$ cat src/rtl/inst_fetch_if.sv
// Fetch-stage bus bundle: redirect input, inst_rom CPU port and the IF/ID handshake.
// The master side is the fetch stage; the slave side is everything around it.
`timescale 1ns/1ps

interface inst_fetch_if #(
   parameter int ADDR_W = 32,
   parameter int DATA_W = 32
);
   logic              redirect_valid;
   logic [ADDR_W-1:0] redirect_pc;
   logic              rom_read_enable;
   logic [ADDR_W-1:0] rom_address;
   logic [DATA_W-1:0] rom_inst;
   logic              id_valid;
   logic [ADDR_W-1:0] id_pc;
   logic [DATA_W-1:0] id_inst;
   logic              id_ready;

   modport master (
      input  redirect_valid, redirect_pc, rom_inst, id_ready,
      output rom_read_enable, rom_address, id_valid, id_pc, id_inst
   );

   modport slave (
      output redirect_valid, redirect_pc, rom_inst, id_ready,
      input  rom_read_enable, rom_address, id_valid, id_pc, id_inst
   );
endinterface

$ cat src/rtl/inst_fetch.sv
// Instruction fetch stage: PC register, 1-cycle inst_rom requests, IF/ID output
// register with a one-entry skid buffer for the response in flight during a stall.
`timescale 1ns/1ps

module inst_fetch #(
   parameter int                ADDR_W   = 32,
   parameter int                DATA_W   = 32,
   parameter logic [ADDR_W-1:0] RESET_PC = '0,
   parameter int                PC_STEP  = 4
) (
   input  logic        clk,
   input  logic        rst_n,
   inst_fetch_if.master bus
);

   typedef struct packed {
      logic [ADDR_W-1:0] pc;
      logic [DATA_W-1:0] inst;
   } entry_t;

   logic [ADDR_W-1:0] pc_q;
   logic [ADDR_W-1:0] inflight_pc;
   logic              inflight;
   logic              squash;
   logic              skid_valid;
   entry_t            skid_q;
   logic              id_valid_q;
   entry_t            id_q;

   logic              issue;
   logic              loadable;
   logic              landing;
   logic              land_direct;
   logic [ADDR_W-1:0] redirect_target;

   // NOTE: every signal is assigned on every pass through always_comb, so no latch is inferred.
   always_comb begin
      loadable        = !id_valid_q || bus.id_ready;
      landing         = inflight && !squash;
      land_direct     = landing && loadable && !skid_valid;
      redirect_target = bus.redirect_pc & ~ADDR_W'(3);
      issue           = rst_n && !bus.redirect_valid && !skid_valid &&
                        (!inflight || !id_valid_q || bus.id_ready);
   end

   assign bus.rom_read_enable = issue;
   assign bus.rom_address     = pc_q;
   assign bus.id_valid        = id_valid_q;
   assign bus.id_pc           = id_q.pc;
   assign bus.id_inst         = id_q.inst;

   // NOTE: sequential state uses non-blocking assignments so every register samples pre-edge values.
   always_ff @(posedge clk) begin
      if (!rst_n) begin
         pc_q       <= RESET_PC;
         inflight   <= 1'b0;
         squash     <= 1'b0;
         skid_valid <= 1'b0;
         id_valid_q <= 1'b0;
         id_q       <= '0;
      end else if (bus.redirect_valid) begin
         // Redirect wins: drop output, skid and whatever response is arriving.
         pc_q       <= redirect_target;
         inflight   <= 1'b0;
         squash     <= 1'b1;
         skid_valid <= 1'b0;
         id_valid_q <= 1'b0;
      end else begin
         if (issue) begin
            pc_q     <= pc_q + ADDR_W'(PC_STEP);
            inflight <= 1'b1;
            squash   <= 1'b0;
         end else begin
            inflight <= 1'b0;
         end

         if (land_direct) begin
            id_q       <= '{pc: inflight_pc, inst: bus.rom_inst};
            id_valid_q <= 1'b1;
         end else if (landing) begin
            skid_valid <= 1'b1;
         end else if (skid_valid && loadable) begin
            id_q       <= skid_q;
            id_valid_q <= 1'b1;
            skid_valid <= 1'b0;
         end else if (id_valid_q && bus.id_ready) begin
            id_valid_q <= 1'b0;
         end
      end
   end

   // NOTE: pure data holding registers are left unreset; their valid flags above gate every use.
   always_ff @(posedge clk) begin
      if (issue) begin
         inflight_pc <= pc_q;
      end
      if (rst_n && !bus.redirect_valid && landing && !land_direct) begin
         skid_q <= '{pc: inflight_pc, inst: bus.rom_inst};
      end
   end

endmodule

$ cat src/flat_wrapper.sv
// flat-port wrapper written by rule: the top's interface ports become plain ports
module inst_fetch_flat 
#(
   parameter int                ADDR_W   = 32,
   parameter int                DATA_W   = 32,
   parameter logic [ADDR_W-1:0] RESET_PC = '0,
   parameter int                PC_STEP  = 4
)
  (clk, rst_n, bus_redirect_valid, bus_redirect_pc, bus_rom_inst, bus_id_ready, bus_rom_read_enable, bus_rom_address, bus_id_valid, bus_id_pc, bus_id_inst);
  inst_fetch_if #(.ADDR_W(ADDR_W), .DATA_W(DATA_W)) bus_i ();
  input  logic clk;
  input  logic rst_n;
  input wire logic [$bits(bus_i.redirect_valid)-1:0] bus_redirect_valid;
  input wire logic [$bits(bus_i.redirect_pc)-1:0] bus_redirect_pc;
  input wire logic [$bits(bus_i.rom_inst)-1:0] bus_rom_inst;
  input wire logic [$bits(bus_i.id_ready)-1:0] bus_id_ready;
  output wire logic [$bits(bus_i.rom_read_enable)-1:0] bus_rom_read_enable;
  output wire logic [$bits(bus_i.rom_address)-1:0] bus_rom_address;
  output wire logic [$bits(bus_i.id_valid)-1:0] bus_id_valid;
  output wire logic [$bits(bus_i.id_pc)-1:0] bus_id_pc;
  output wire logic [$bits(bus_i.id_inst)-1:0] bus_id_inst;
  assign bus_i.redirect_valid = bus_redirect_valid;
  assign bus_i.redirect_pc = bus_redirect_pc;
  assign bus_i.rom_inst = bus_rom_inst;
  assign bus_i.id_ready = bus_id_ready;
  assign bus_rom_read_enable = bus_i.rom_read_enable;
  assign bus_rom_address = bus_i.rom_address;
  assign bus_id_valid = bus_i.id_valid;
  assign bus_id_pc = bus_i.id_pc;
  assign bus_id_inst = bus_i.id_inst;
  inst_fetch #(.ADDR_W(ADDR_W), .DATA_W(DATA_W), .RESET_PC(RESET_PC), .PC_STEP(PC_STEP)) u_core (.clk(clk), .rst_n(rst_n), .bus(bus_i));
endmodule
$ cat config.mk
export PLATFORM = ihp-sg13g2
export DESIGN_NAME = inst_fetch_flat
export DESIGN_NICKNAME = d
export VERILOG_FILES = /design/src/rtl/inst_fetch_if.sv /design/src/rtl/inst_fetch.sv /design/src/flat_wrapper.sv
export SDC_FILE = /design/constraint.sdc
export NUM_CORES = 1
export LEC_CHECK = 0
export CAP_MARGIN = 20
export CORE_MARGIN = 24
export CORE_UTILIZATION = 55
export CTS_CLUSTER_SIZE = 6
export DETAILED_ROUTE_END_ITERATION = 16
export DONT_BUFFER_PORTS = 1
export GPL_ROUTABILITY_DRIVEN = 1
export GPL_TIMING_DRIVEN = 0
export PLACE_DENSITY = 0.84
export REMOVE_ABC_BUFFERS = 1
export SYNTH_ARGS = -nofsm -noshare
export SYNTH_HDL_FRONTEND = slang
export SYNTH_SLANG_ARGS = --single-unit
export TNS_END_PERCENT = 5
$ cat constraint.sdc
create_clock -name clk -period 1.34 [get_ports clk]
set_input_delay 0.067 -clock clk [delete_from_list [all_inputs] [get_ports clk]]
set_output_delay 0.067 -clock clk [all_outputs]
set_load 0.02 [all_outputs]
### Word level (Yosys, flattened, before mapping)

Index checks and enable logic that the tools add are counted.

* register bits after elaboration: 196
* input bits: 68
* output and inout bits: 98

* add/sub/neg operators: 1
* equal/unequal tests: 1
* multiplexer cells: 14
* bitwise operators: 3
* reduce and logical (&&, ||, !) cells: 27

Operators by type and width (count)
* $mux 64: 3
* $mux 32: 2
* $add 32x3->32 const B: 1
* $logic_and 1x1->1: 10
* $mux 1: 9
* $logic_not 1->1: 6
* $reduce_bool 2->1: 3
* $reduce_and 2->1: 2
* $logic_or 1x1->1: 3
* $not 1->1: 3
* $reduce_and 3->1: 1
* $reduce_bool 3->1: 1
* $ne 2x2->1 const B: 1
* $reduce_or 2->1: 1

### Depth between registers and ports, before layout

Gate-level depths: netlist of run 1.

* word-level depth: 6
* depth in mapped cells: 9
* mapped depth without buffers: 6

### Worst setup path after synthesis of run 1

OpenSTA, ideal clock, no wires.

* path kind: flip-flop to flip-flop
* start point: reg u_core.pc_q[4], in the netlist u_core.bus.rom_address[4]
* end point: reg u_core.pc_q[20], in the netlist u_core.bus.rom_address[20]
* setup time: 0.127 ns
* arrival time: 1.202 ns
* required time: 1.213 ns
* slack: 0.011 ns
* stages on the path, launching flop included: 9
* path buffers: 3
* clock period less this slack: 1.329 ns
* path through: dfrbpq_1 buf_8 nand4_1 buf_2 nor4_2 and3_1 buf_8 a21o_2 a21oi_2

* longest elaborated chain between the ends: 3

Ends and longest elaborated chain
* start: declaration: RTL line inst_fetch.sv:21 `logic [ADDR_W-1:0] pc_q;`
* start signal: assignment: RTL line inst_fetch.sv:63 `pc_q <= redirect_target;`
* start signal: assignment: RTL line inst_fetch.sv:70 `pc_q <= pc_q + ADDR_W'(PC_STEP);`
* $add 32x3->32: RTL line inst_fetch.sv:70
* $mux 32: RTL line inst_fetch.sv:69 `if (issue) begin`
* $mux 32: RTL line inst_fetch.sv:61 `end else if (bus.redirect_valid) begin`

No other way between the ends. The select of a mux whose other input is x is not followed.
A chain may end at the register's enable or synchronous reset.

### Worst setup path after layout of run 1

* start point: reg u_core.pc_q[9], in the netlist u_core.bus.rom_address[9]
* end point: reg u_core.pc_q[27], in the netlist u_core.bus.rom_address[27]

Same word-level chain as after synthesis.

==> results.md, run 1 <==
- Outcome: finished with violations
- Failing checks: max-fanout violations, negative setup slack
- Die ar.: between 40000 and 50000 um^2
- PortBufs: 0
- Ranking of synthesized cells by area: dfrbpq_1 56%, mux2_1 16%, a21oi_1 4.9%
- Vias/cell: 5.915
- Area leader, netlist: dfrbpq_1
- CTS H-tree lvls: 5
- Seq cells post-synth: about 190
- Root buffer cell: buf_8
- Setup CP Type: register to register
- Unrepaired setup endpoints after global routing: yes
- Core outline area: between 20000 and 30000 um^2
- DRC Markers: 0
- Largest net degree at the start of global routing: 36
- Routed via count: between 7000 and 8000
- Metal3 wire len: about 15 mm
- Worst vdd ir: roughly 7.3 mV
- Detailed Route Iter0 Violations: approximately 440
- Final critical-path required period: between 1000 and 1500 ps
- Worst-Skew Late Latency: approximately 370 ps
- CTS buffer count: between 40 and 50
- Nets: 1262
- First-pass GRT wire length: around 54 mm
- CP Capture Type: register
- ANT nets after route: 0
- Cell area after layout: approximately 22000 um^2
- CTS max path bufs: 3
- Placed Area: around 18000 um^2
- CTS tree: built
- Max-fanout violation count: 1
- Post-DP HPWL: 24.34 mm
- Worst setup margin: -148.6 ps
- Die Span Y: 220.8 um
- Number of clock sinks: about 190
- Netlist Area Pre-Place: 16410 um^2
- Slew HR: about nine tenths
- Layout Cells excl Fill: between 1000 and 1500
- Share of layout cells above drive strength 1: a little over an eighth
- Synth top area share: 56.12%
- Final clock skew: ~7.4 ps
- Utilization after layout: between 70% and 80%
- Final setup violating endpoints: 17
- Pre-CTS setup slack: -1005 ps
- Worst Tran Pin Value: roughly 260 ps
- WL Metal2: approximately 19 mm
- Distinct cells, synth: 34
- Avg WL per Cell: ~30 um
- Mapped Cells: between 800 and 900
- Crit path max fanout: 7
- Starting Density: around 56%
- Gpl congestion: around 0.55
- Number of global-route vias before repair: roughly 7400
- Dpl cells: ~1000
- Hold crit path type: input pin to register
- Final period utilization: 111.1%
- Die width: ~220 um
- Initial antenna violation count: 0
- Remaining Overflow, GRT: 0
- Crit start category: register
- # diodes: 0
- Max cap viols: 0
- CP Data Required Time: between 1500 and 2000 ps
- Clock transition at path regs: ~30 ps
- Final hold vios: 0
- Pleak: ~670 nW
- Metal4 WL: about 1.8 mm
- Ports: ~170
- Syn Area/Cell: roughly 20 um^2
- Pre-antenna DRT Iters: 4
- Critical Path AT: approximately 1700 ps
- GR Util All Layers: between 9 and 10%
- Taps Inserted: 0
- Highest routed metal layer: Metal4
- DRT Wirelength: approximately 36 mm
- Register area share after synthesis: 56.12%
- Pwr/cell area: 656.5 nW/um^2
- Pins Over Slew Limit: 0
- Area Overhead vs Synth: 31.48%
- Total power: between 0.01 and 0.015 W
- Fmax: approximately 670 MHz
- Synth warn: 1
- FP Rows: 45
==> report_power, final <==
group,total [W],internal [W],switching (W)
Sequential,0.00806,0.00789,0.000171
Combinational,0.000834,0.000463,0.000371
Clock,0.00528,0.00355,0.00173
==> state kept, by name (all words and copies together), names as in the netlist <==
signal                  flops
u_core.inflight_pc         30
u_core.bus.id_inst         32
u_core.inflight             1
u_core.skid_valid           1
u_core.skid_q              62
u_core.bus.id_pc           30
u_core.bus.rom_address     30
u_core.bus.id_valid         1
u_core.squash               1
==> cell type report <==
| cell class | instances | area, um^2 |
|---|---|---|
| timing repair buffer | 189 | 2823 |
| clock buffer | 49 | 1504 |
| sequential | 188 | 9237 |
| multi-input combinational | 555 | 6467 |
| clock inverter | 4 | 21.77 |
| inverter | 19 | 134.3 |
| tie | 192 | 1393 |
| fill | 1162 | 7731 |
==> layer usage <==
metal | global-route usage [%] | up-vias
Metal1 | - | 3565
Metal2 | 24.13 | 3268
Metal3 | 14.89 | 241
Metal4 | 0.6827 | 0
Metal5 | 0 | -
==> worst max-delay path, cell delays in order, from the launching register on <==
cell and delay, ps:
dfrbpq_2 260, nand4_1 170, buf_4 130, buf_8 80, nor4_2 180, buf_8 140, and3_2 200, a22oi_1 120
a21oi_2 80
==> worst paths after layout <==
kind | startpoint | end | slack [ps] | cells past startpoint
hold / removal | bus_redirect_valid | u_core.bus.rom_address[4] | 30 | 4
setup / recovery | u_core.bus.rom_address[9] | u_core.bus.rom_address[27] | -150 | 8
setup reg to reg | u_core.bus.rom_address[9] | u_core.bus.rom_address[27] | -150 | 8
hold reg to reg | u_core.inflight_pc[11] | u_core.inflight_pc[11] | 300 | 2
==> cells in the mapped netlist (all sizes together) <==
master / instances
xor2: 1
a22oi: 19
nand3b: 3
tiehi: 1
tielo: 1
nand2: 84
nor3: 15
nor2b: 9
dfrbpq: 188
a21oi: 92
and3: 3
a21o: 5
inv: 19
xnor2: 1
buf: 73
nor4: 5
and2: 9
nand4: 12
mux2: 149
and4: 2
nor2: 24
a221oi: 2
nand3: 14
o21ai: 28
or2: 1
nand2b: 77
==> per-stage QoR <==
step,TNS (ps),hold slack [ps]
after floorplan,-389060,154.4
after global placement,-696190,164.0
after detailed placement,-73660,165.0
after CTS,-309.8,37.75
after global routing,-4348,44.17
final,-1453,26.50
==> cells in the final DEF (no fill, tap or decap), drive strengths merged <==
cell type | netlist | routed
nand4 | 12 | 12
a21o | 5 | 5
mux2 | 149 | 149
xnor2 | 1 | 1
nor2 | 24 | 24
nand2 | 84 | 84
xor2 | 1 | 1
and2 | 9 | 9
buf | 73 | 158
nand2b | 77 | 77
and4 | 2 | 2
nor4 | 5 | 5
dfrbpq | 188 | 188
tielo | 1 | 4
nand3 | 14 | 14
nor2b | 9 | 9
a221oi | 2 | 2
a22oi | 19 | 19
dlygate4sd3 | 0 | 80
nand3b | 3 | 3
inv | 19 | 23
and3 | 3 | 3
nor3 | 15 | 15
o21ai | 28 | 28
or2 | 1 | 1
a21oi | 92 | 92
tiehi | 1 | 188
==> cell families (layout without fill, tap and decap cells) <==
group,Yosys count,in the layout,share of synthesized area [%]
xor+xnor,2,2,0.1769
buf+inv,92,261,4.964
other cells,2,192,0.08844
compound gates,146,146,8.574
flops,188,188,56.12
simple gates,258,258,13.59
mux,149,149,16.49
==> repair_timing <==
action / in CTS / in global routing
cloned: 0 / 0
setup buffers: 27 / 2
resized for setup: 113 / 55
endpoints found under the setup margin: 164 / 148
pin swaps: 17 / 24
hold endpoints to repair: 97 / 0
hold buffers: 80 / 0
No activity file was read; power rests on OpenSTA's default activity.
==> inputs of run 2 (changes only) <==
Settings changed: ABC_AREA from default to 1.
==> run 2 against run 1 <==
The run still ends with max-fanout violations, negative setup slack unresolved. Global-route usage rose by 0.64 points. Core utilization rose by 0.58 points. Clock power hardly changed. Maximum frequency shrank 41%. Sequential cell count is the same. Worst hold slack got worse by 16 ps.
==> results.md, run 2 <==
- Worst Tran Pin Value: between 200 and 250 ps
- Clk network pwr share: between 30% and 40%
- Final period utilization: 189.0%
- CTS H-tree lvls: 5
- Max incr delay on CP: ~250 ps
- Die width: roughly 220 um
- Fmax: roughly 390 MHz
- Cell with the most instances after synthesis: o21ai_1
- Final hold vios: 0
- Pre-CTS setup slack: -1867 ps
- FP Rows: 44
- Initial antenna violation count: 0
- Taps Inserted: 0
- Cells on worst reg2reg path: 19
- DRT Wirelength: 38.29 mm
- Seq cells post-synth: between 150 and 200
- Gpl congestion: around 0.54
- Distinct cells, synth: 20
- Crit start category: register
- Worst Hold Slack: 10.04 ps
- Share of layout cells above drive strength 1: a little under an eighth
- Worst-Skew Late Latency: 380 ps
- Hold path depth: 4
- Netlist Area Pre-Place: between 15000 and 20000 um^2
- Critical Path AT: ~2800 ps
- ANT nets after route: 0
- Number of clock sinks: about 190
- Layout Cells excl Fill: around 1400
- Worst vdd ir: ~12 mV
- Dpl cells: 1242
- CTS buffer count: slightly below 50
- Worst hold start: bus_redirect_valid
- Synth top area share: 58.05%
- Ranking of synthesized cells by area: dfrbpq_1 58%, o21ai_1 12%, nand2_1 8.7%
- Clock transition at path regs: about 30 ps
- Routed via count: between 8000 and 9000
- Setup CP Type: register to register
- Die ar.: ~47000 um^2
- Max cap viols: 0
- Hold crit path type: input pin to register
- Root buffer cell: buf_8
- Outcome: finished with violations
- TNS Setup: -37970 ps
- FF-to-FF End: u_core.bus.rom_address[30]
- Sw frac: between 10% and 20%
- Die Span Y: roughly 220 um
- Max-fanout violation count: 2
- Crit path max fanout: 6
- Worst setup margin: -1192 ps
- Remaining Overflow, GRT: 0
- Detailed Route Iter0 Violations: between 500 and 600
- Number of global-route vias before repair: around 8000
- Worst reg2reg setup slack: -1190 ps
- Internal: approximately 0.012 W
- Pre-antenna DRT Iters: 5
- Pwr/cell area: 731.0 nW/um^2
- Pins Over Slew Limit: 0
- GR Util All Layers: approximately a tenth
- Most frequent cells in the layout: 217 x o21ai_1, 188 x tiehi, 183 x dfrbpq_1
- Vias/cell: approximately 5.8
- CP top delay family: simple AND/OR/NAND/NOR gates
- Starting Density: between 50% and 60%
- Final critical-path required period: around 2500 ps
- # diodes: 0
- Area leader, netlist: dfrbpq_1
- FF-to-FF Start: u_core.bus.rom_address[3]
- Final setup violating endpoints: around 140
- Comb pwr share: ~8.1%
- Max reg flops: 62
- Core outline area: 28180 um^2
- Post-DP HPWL: ~25 mm
- Synth warn: 1
- Final clock skew: 19.99 ps
- Net Sw Power: 0.002828 W
- Register area share after synthesis: about three fifths
- Top_reg_cell synth: dfrbpq_1
- Slew HR: between 90% and 100%
- Largest net degree at the start of global routing: a little under 70
- FILL cells: 1112
- DRC Markers: 0
- Unrepaired setup endpoints after global routing: yes
- CTS max path bufs: 3
- PortBufs: 0
- Reg with most FFs: u_core.skid_q
- Pleak: 630.5 nW
- First-pass GRT wire length: 56.73 mm
- Failing checks: max-fanout violations, negative setup slack
- Nets: between 1000 and 1500
- Endpoint, Worst Hold: u_core.bus.id_pc[6]
- CP Data Required Time: approximately 1600 ps
- Part of the power in registers: between 50% and 60%
- Syn Area/Cell: 15.36 um^2
- Worst Path Buf+Inv: 5
- CP Capture Type: register
- Most common cell after layout, fill and taps aside: o21ai_1
- Most frequent CP cell: nor3_2
- Ports: ~170
- Mapped Cells: just over 1000
- CTS tree: built
- Cells along the critical path: nand3_1, nor3_2, nand4_1, buf_2, nor3_2, nand4_1, buf_4, nor3_2, nand4_1, buf_2, nor3_2, nand4_1, buf_2, nor3_2, nand3_1, buf_1, nand2_2, nand3_1, a21oi_1
- Area Overhead vs Synth: 31.80%
- Avg WL per Cell: about 27 um
- Worst path slowest cell: dfrbpq_2
- Synth top cells by count: 217 x o21ai_1, 190 x nand2_1, 188 x dfrbpq_1
==> run 2: cell types whose count changed in the layout (fill, tap and decap cells not counted), moves of 27 or more <==
cell      previous run  this run
o21ai_1             28       217
mux2_1             147         0
inv_1               21       167
nand2_1             83       181
nand2b_1            76         3
buf_2               19        46
==> run 2: cell type report <==
type	instances	area (um^2)	area share (%)
clock inverters	4	21.77	0.1041
multi-input cells	602	5274	25.22
clock buffers	49	1504	7.193
tie cells	192	1393	6.664
inverters	170	956.2	4.573
flip-flops and latches	188	9219	44.09
repair buffers	201	2542	12.16
==> run 2: tightest hold or removal path, cell delays in order <==
cell     delay, ps
nor2_1          30
inv_1           30
buf_2          120
a21oi_1         90
==> run 2: power by group through the flow <==
| stage | Combinational (W) | Sequential [W] | Clock, W |
|---|---|---|---|
| final | 0.00124 | 0.00874 | 0.00531 |
| after CTS | 0.00111 | 0.00874 | 0.00532 |
| after detailed placement | 0.000922 | 0.00880 | 0 |
| after global routing | 0.00138 | 0.00878 | 0.00560 |
| after floorplan | 0.000733 | 0.00873 | 0 |
| after global placement | 0.000867 | 0.00881 | 0 |
==> run 2: kinds of logic after synthesis <==
| family | count (synthesis) | share of synthesized area [%] |
|---|---|---|
| simple gates | 260 | 12.78 |
| other cells | 2 | 0.09150 |
| flops | 188 | 58.05 |
| xor+xnor | 2 | 0.1830 |
| buf+inv | 241 | 9.081 |
| compound gates | 340 | 19.81 |
==> run 2: through the flow <==
| step | utilization (%) | total power (W) | instance area [um^2] |
|---|---|---|---|
| after floorplan | - | 0.009466 | 16730 |
| after global placement | 59.36 | 0.009674 | 16730 |
| after detailed placement | 61.68 | 0.009718 | 17380 |
| after CTS | 73.43 | 0.01516 | 20690 |
| after global routing | 74.20 | 0.01576 | 20910 |
| final | 74.20 | 0.01529 | 20910 |
==> run 2: layer usage <==
layer / wire length [um] / track usage (%) / vias up
Metal3: 16540 / 15.71 / 379
Metal2: 19350 / 25.99 / 3737
Metal1: - / - / 4047
Metal4: 2374 / 0.6822 / 11
Metal5: 31 / 0 / -
==> run 2: how the worst max path moves through the flow <==
stage                               from  slack, ps  cells past startpoint                         end
3_3_place_gp         u_core.bus.id_valid      -3020                     10   u_core.bus.rom_address[5]
4_1_cts        u_core.bus.rom_address[2]      -1060                     18  u_core.bus.rom_address[31]
3_5_place_dp   u_core.bus.rom_address[2]      -1870                     15  u_core.bus.rom_address[31]
2_1_floorplan        u_core.bus.id_valid      -1570                     10  u_core.bus.rom_address[31]
6_report       u_core.bus.rom_address[3]      -1190                     19  u_core.bus.rom_address[30]
5_1_grt        u_core.bus.rom_address[2]      -1430                     19  u_core.bus.rom_address[30]
==> run 2: what timing repair did <==
action,4_1_cts,5_1_grt
endpoints found under the hold margin,127,63
pin swaps,8,19
resized for setup,93,62
setup buffers,57,20
setup endpoints to repair,165,178
hold buffers,66,3
gates cloned,0,0
==> inputs of run 3 (changes only) <==
Settings changed: CORE_UTILIZATION 55 to 31, PLACE_DENSITY 0.84 to 0.56.
Clock period 1.34 ns to 2.8 ns, I/O delays scaled along.
==> run 3 against run 2 <==
The flow finishes with violations (max-fanout violations). Via count decreased by 7.2%. Wire length decreased by 3.5%. Sequential share of layout area decreased by 0.28 points. Clock-buffer cell count unchanged. Critical path type unchanged. Critical endpoint is now u_core.bus.rom_address[31]. Largest power group unchanged.
==> results.md, run 3 (synthesis results as in run 2) <==
- Worst vdd ir: ~3.9 mV
- Vias/cell: approximately 5.3
- Pre-CTS setup slack: -543.2 ps
- Failing checks: max-fanout violations
- Die Span Y: about 270 um
- CP Capture Type: register
- Worst setup margin: around 120 ps
- DRC Markers: 0
- Pleak: approximately 2000 nW
- Final hold vios: 0
- Pins Over Slew Limit: 0
- Max reg flops: 62
- Net Sw Power: about 0.0014 W
- Worst Hold Slack: 119.7 ps
- Critical Path AT: 2930 ps
- CTS max path bufs: 3
- Pre-antenna DRT Iters: 4
- Comb pwr share: under 10%
- Core outline area: 50420 um^2
- DRT Wirelength: approximately 37 mm
- Detailed Route Iter0 Violations: 320
- Ports: 166
- Utilization after layout: 41.73%
- Die width: between 200 and 300 um
- # diodes: 0
- Fmax: about 370 MHz
- Max cap viols: 0
- Remaining Overflow, GRT: 0
- Reg with most FFs: u_core.skid_q
- Crit start category: register
- Most frequent CP cell: nor3_2
- Routed via count: 7589
- Starting Density: about a third
- Largest net degree at the start of global routing: 43
- Die ar.: approximately 75000 um^2
- Slew HR: 86.41%
- Final critical-path required period: around 2700 ps
- Max-fanout violation count: 1
- CTS tree: built
- Hold crit path type: input pin to register
- ANT nets after route: 0
- PortBufs: 0
- Taps Inserted: 0
- Internal: between 0.005 and 0.006 W
- Area Overhead vs Synth: 32.63%
- Initial antenna violation count: 0
- CTS buffer count: between 40 and 50
- Final period utilization: between 90% and 100%
- Cells along the critical path: nand3_1, nor3_2, nand4_1, buf_2, nor3_2, nand4_1, buf_2, nor3_2, nand4_1, buf_2, nor3_2, nand4_1, nor3_2, nand3_1, nor2_1, nand2_1, nor2b_1, nor2b_2
- Worst Tran Pin Value: around 340 ps
- Final clock skew: between 4 and 5 ps
- First-pass GRT wire length: about 56 mm
- Share of layout cells above drive strength 1: around 4.6%
- GR Util All Layers: under 10%
- Worst path slowest cell: dfrbpq_2
- Final setup violating endpoints: 0
- Number of clock sinks: between 150 and 200
- Max incr delay on CP: between 200 and 300 ps
- CTS H-tree lvls: 5
- CP Data Required Time: between 3000 and 4000 ps
- Most common cell after layout, fill and taps aside: o21ai_1
- FP Rows: 59
- Sw frac: 18.45%
- Clock transition at path regs: roughly 30 ps
- Setup CP Type: register to register
- Outcome: finished with violations
- Avg WL per Cell: 25.67 um
- Crit path max fanout: 6
- Number of global-route vias before repair: 7729
- Most frequent cells in the layout: 217 x o21ai_1, 190 x nand2_1, 188 x tiehi
- Cell area after layout: between 20000 and 25000 um^2
- Worst-Skew Late Latency: roughly 370 ps
- Gpl congestion: between 0.5 and 0.6
- Nets: 1506
- Root buffer cell: buf_8
- Placed Area: around 17000 um^2
- Pwr/cell area: between 300 and 400 nW/um^2
- Post-DP HPWL: about 26 mm
- Clk network pwr share: between 30 and 40%
- TNS Setup: 0 ps
- Part of the power in registers: between 50% and 60%
- Unrepaired setup endpoints after global routing: yes
[run 3: cell types whose count changed in the layout (fill, tap and decap cells not counted), moves of 9 or more]
cell / delta
nand2_1: +9
nand2_2: -9
dlygate4sd3_1: +50
buf_4: -26
buf_2: -39
buf_1: +58
[run 3: final cells by class]
type,count,area (um^2)
tie cells,192,1393
flip-flops and latches,188,9217
inverters,170,925.3
clock buffers,49,1504
clock inverters,4,21.77
fillers,3140,29380
multi-input cells,602,5200
repair buffers,235,2780
[run 3: power groups by stage]
| stage | Clock [W] | Sequential (W) | Combinational, W |
|---|---|---|---|
| 2_1_floorplan | 0 | 0.00418 | 0.000351 |
| 3_3_place_gp | 0 | 0.00422 | 0.000429 |
| 3_5_place_dp | 0 | 0.00421 | 0.000439 |
| 4_1_cts | 0.00265 | 0.00417 | 0.000573 |
| 5_1_grt | 0.00276 | 0.00419 | 0.000658 |
| 6_report | 0.00259 | 0.00417 | 0.000574 |
[run 3: path summary, 6_finish.rpt]
| path | start | endpoint | slack [ps] | depth (start not counted) |
|---|---|---|---|---|
| worst min register to register | u_core.inflight_pc[11] | u_core.inflight_pc[11] | 290 | 2 |
| worst min-delay path | bus_redirect_valid | u_core.bus.rom_address[3] | 120 | 4 |
| worst max-delay path | u_core.bus.rom_address[3] | u_core.bus.rom_address[31] | 120 | 18 |
| worst max register to register | u_core.bus.rom_address[3] | u_core.bus.rom_address[31] | 120 | 18 |
[run 3: stage by stage]
step	power (W)	instances
2_1_floorplan	0.004530	1152
3_3_place_gp	0.004647	1152
3_5_place_dp	0.004644	1242
4_1_cts	0.007395	1421
5_1_grt	0.007614	1440
6_report	0.007336	1440
[run 3: worst max-delay path: cells and delay by family (launching register included)]
family	cells	cell delay, ps
AND/OR/NAND/NOR	15	1960
buffers and inverters	3	360
flip-flops	1	250
[run 3: repair_timing]
item / 4_1_cts / 5_1_grt
hold buffers: 117 / 0
pin swaps: 4 / 9
resized for setup: 1 / 7
endpoints found under the hold margin: 127 / 0
setup buffers: 9 / 12
setup endpoints to repair: 8 / 15
[run 3: per-layer routing]
layer   routed length, um  global-route usage (%)
Metal4                402                 0.03952
Metal2              19180                   14.78
Metal3              17290                   10.95
Metal5                 95                       0
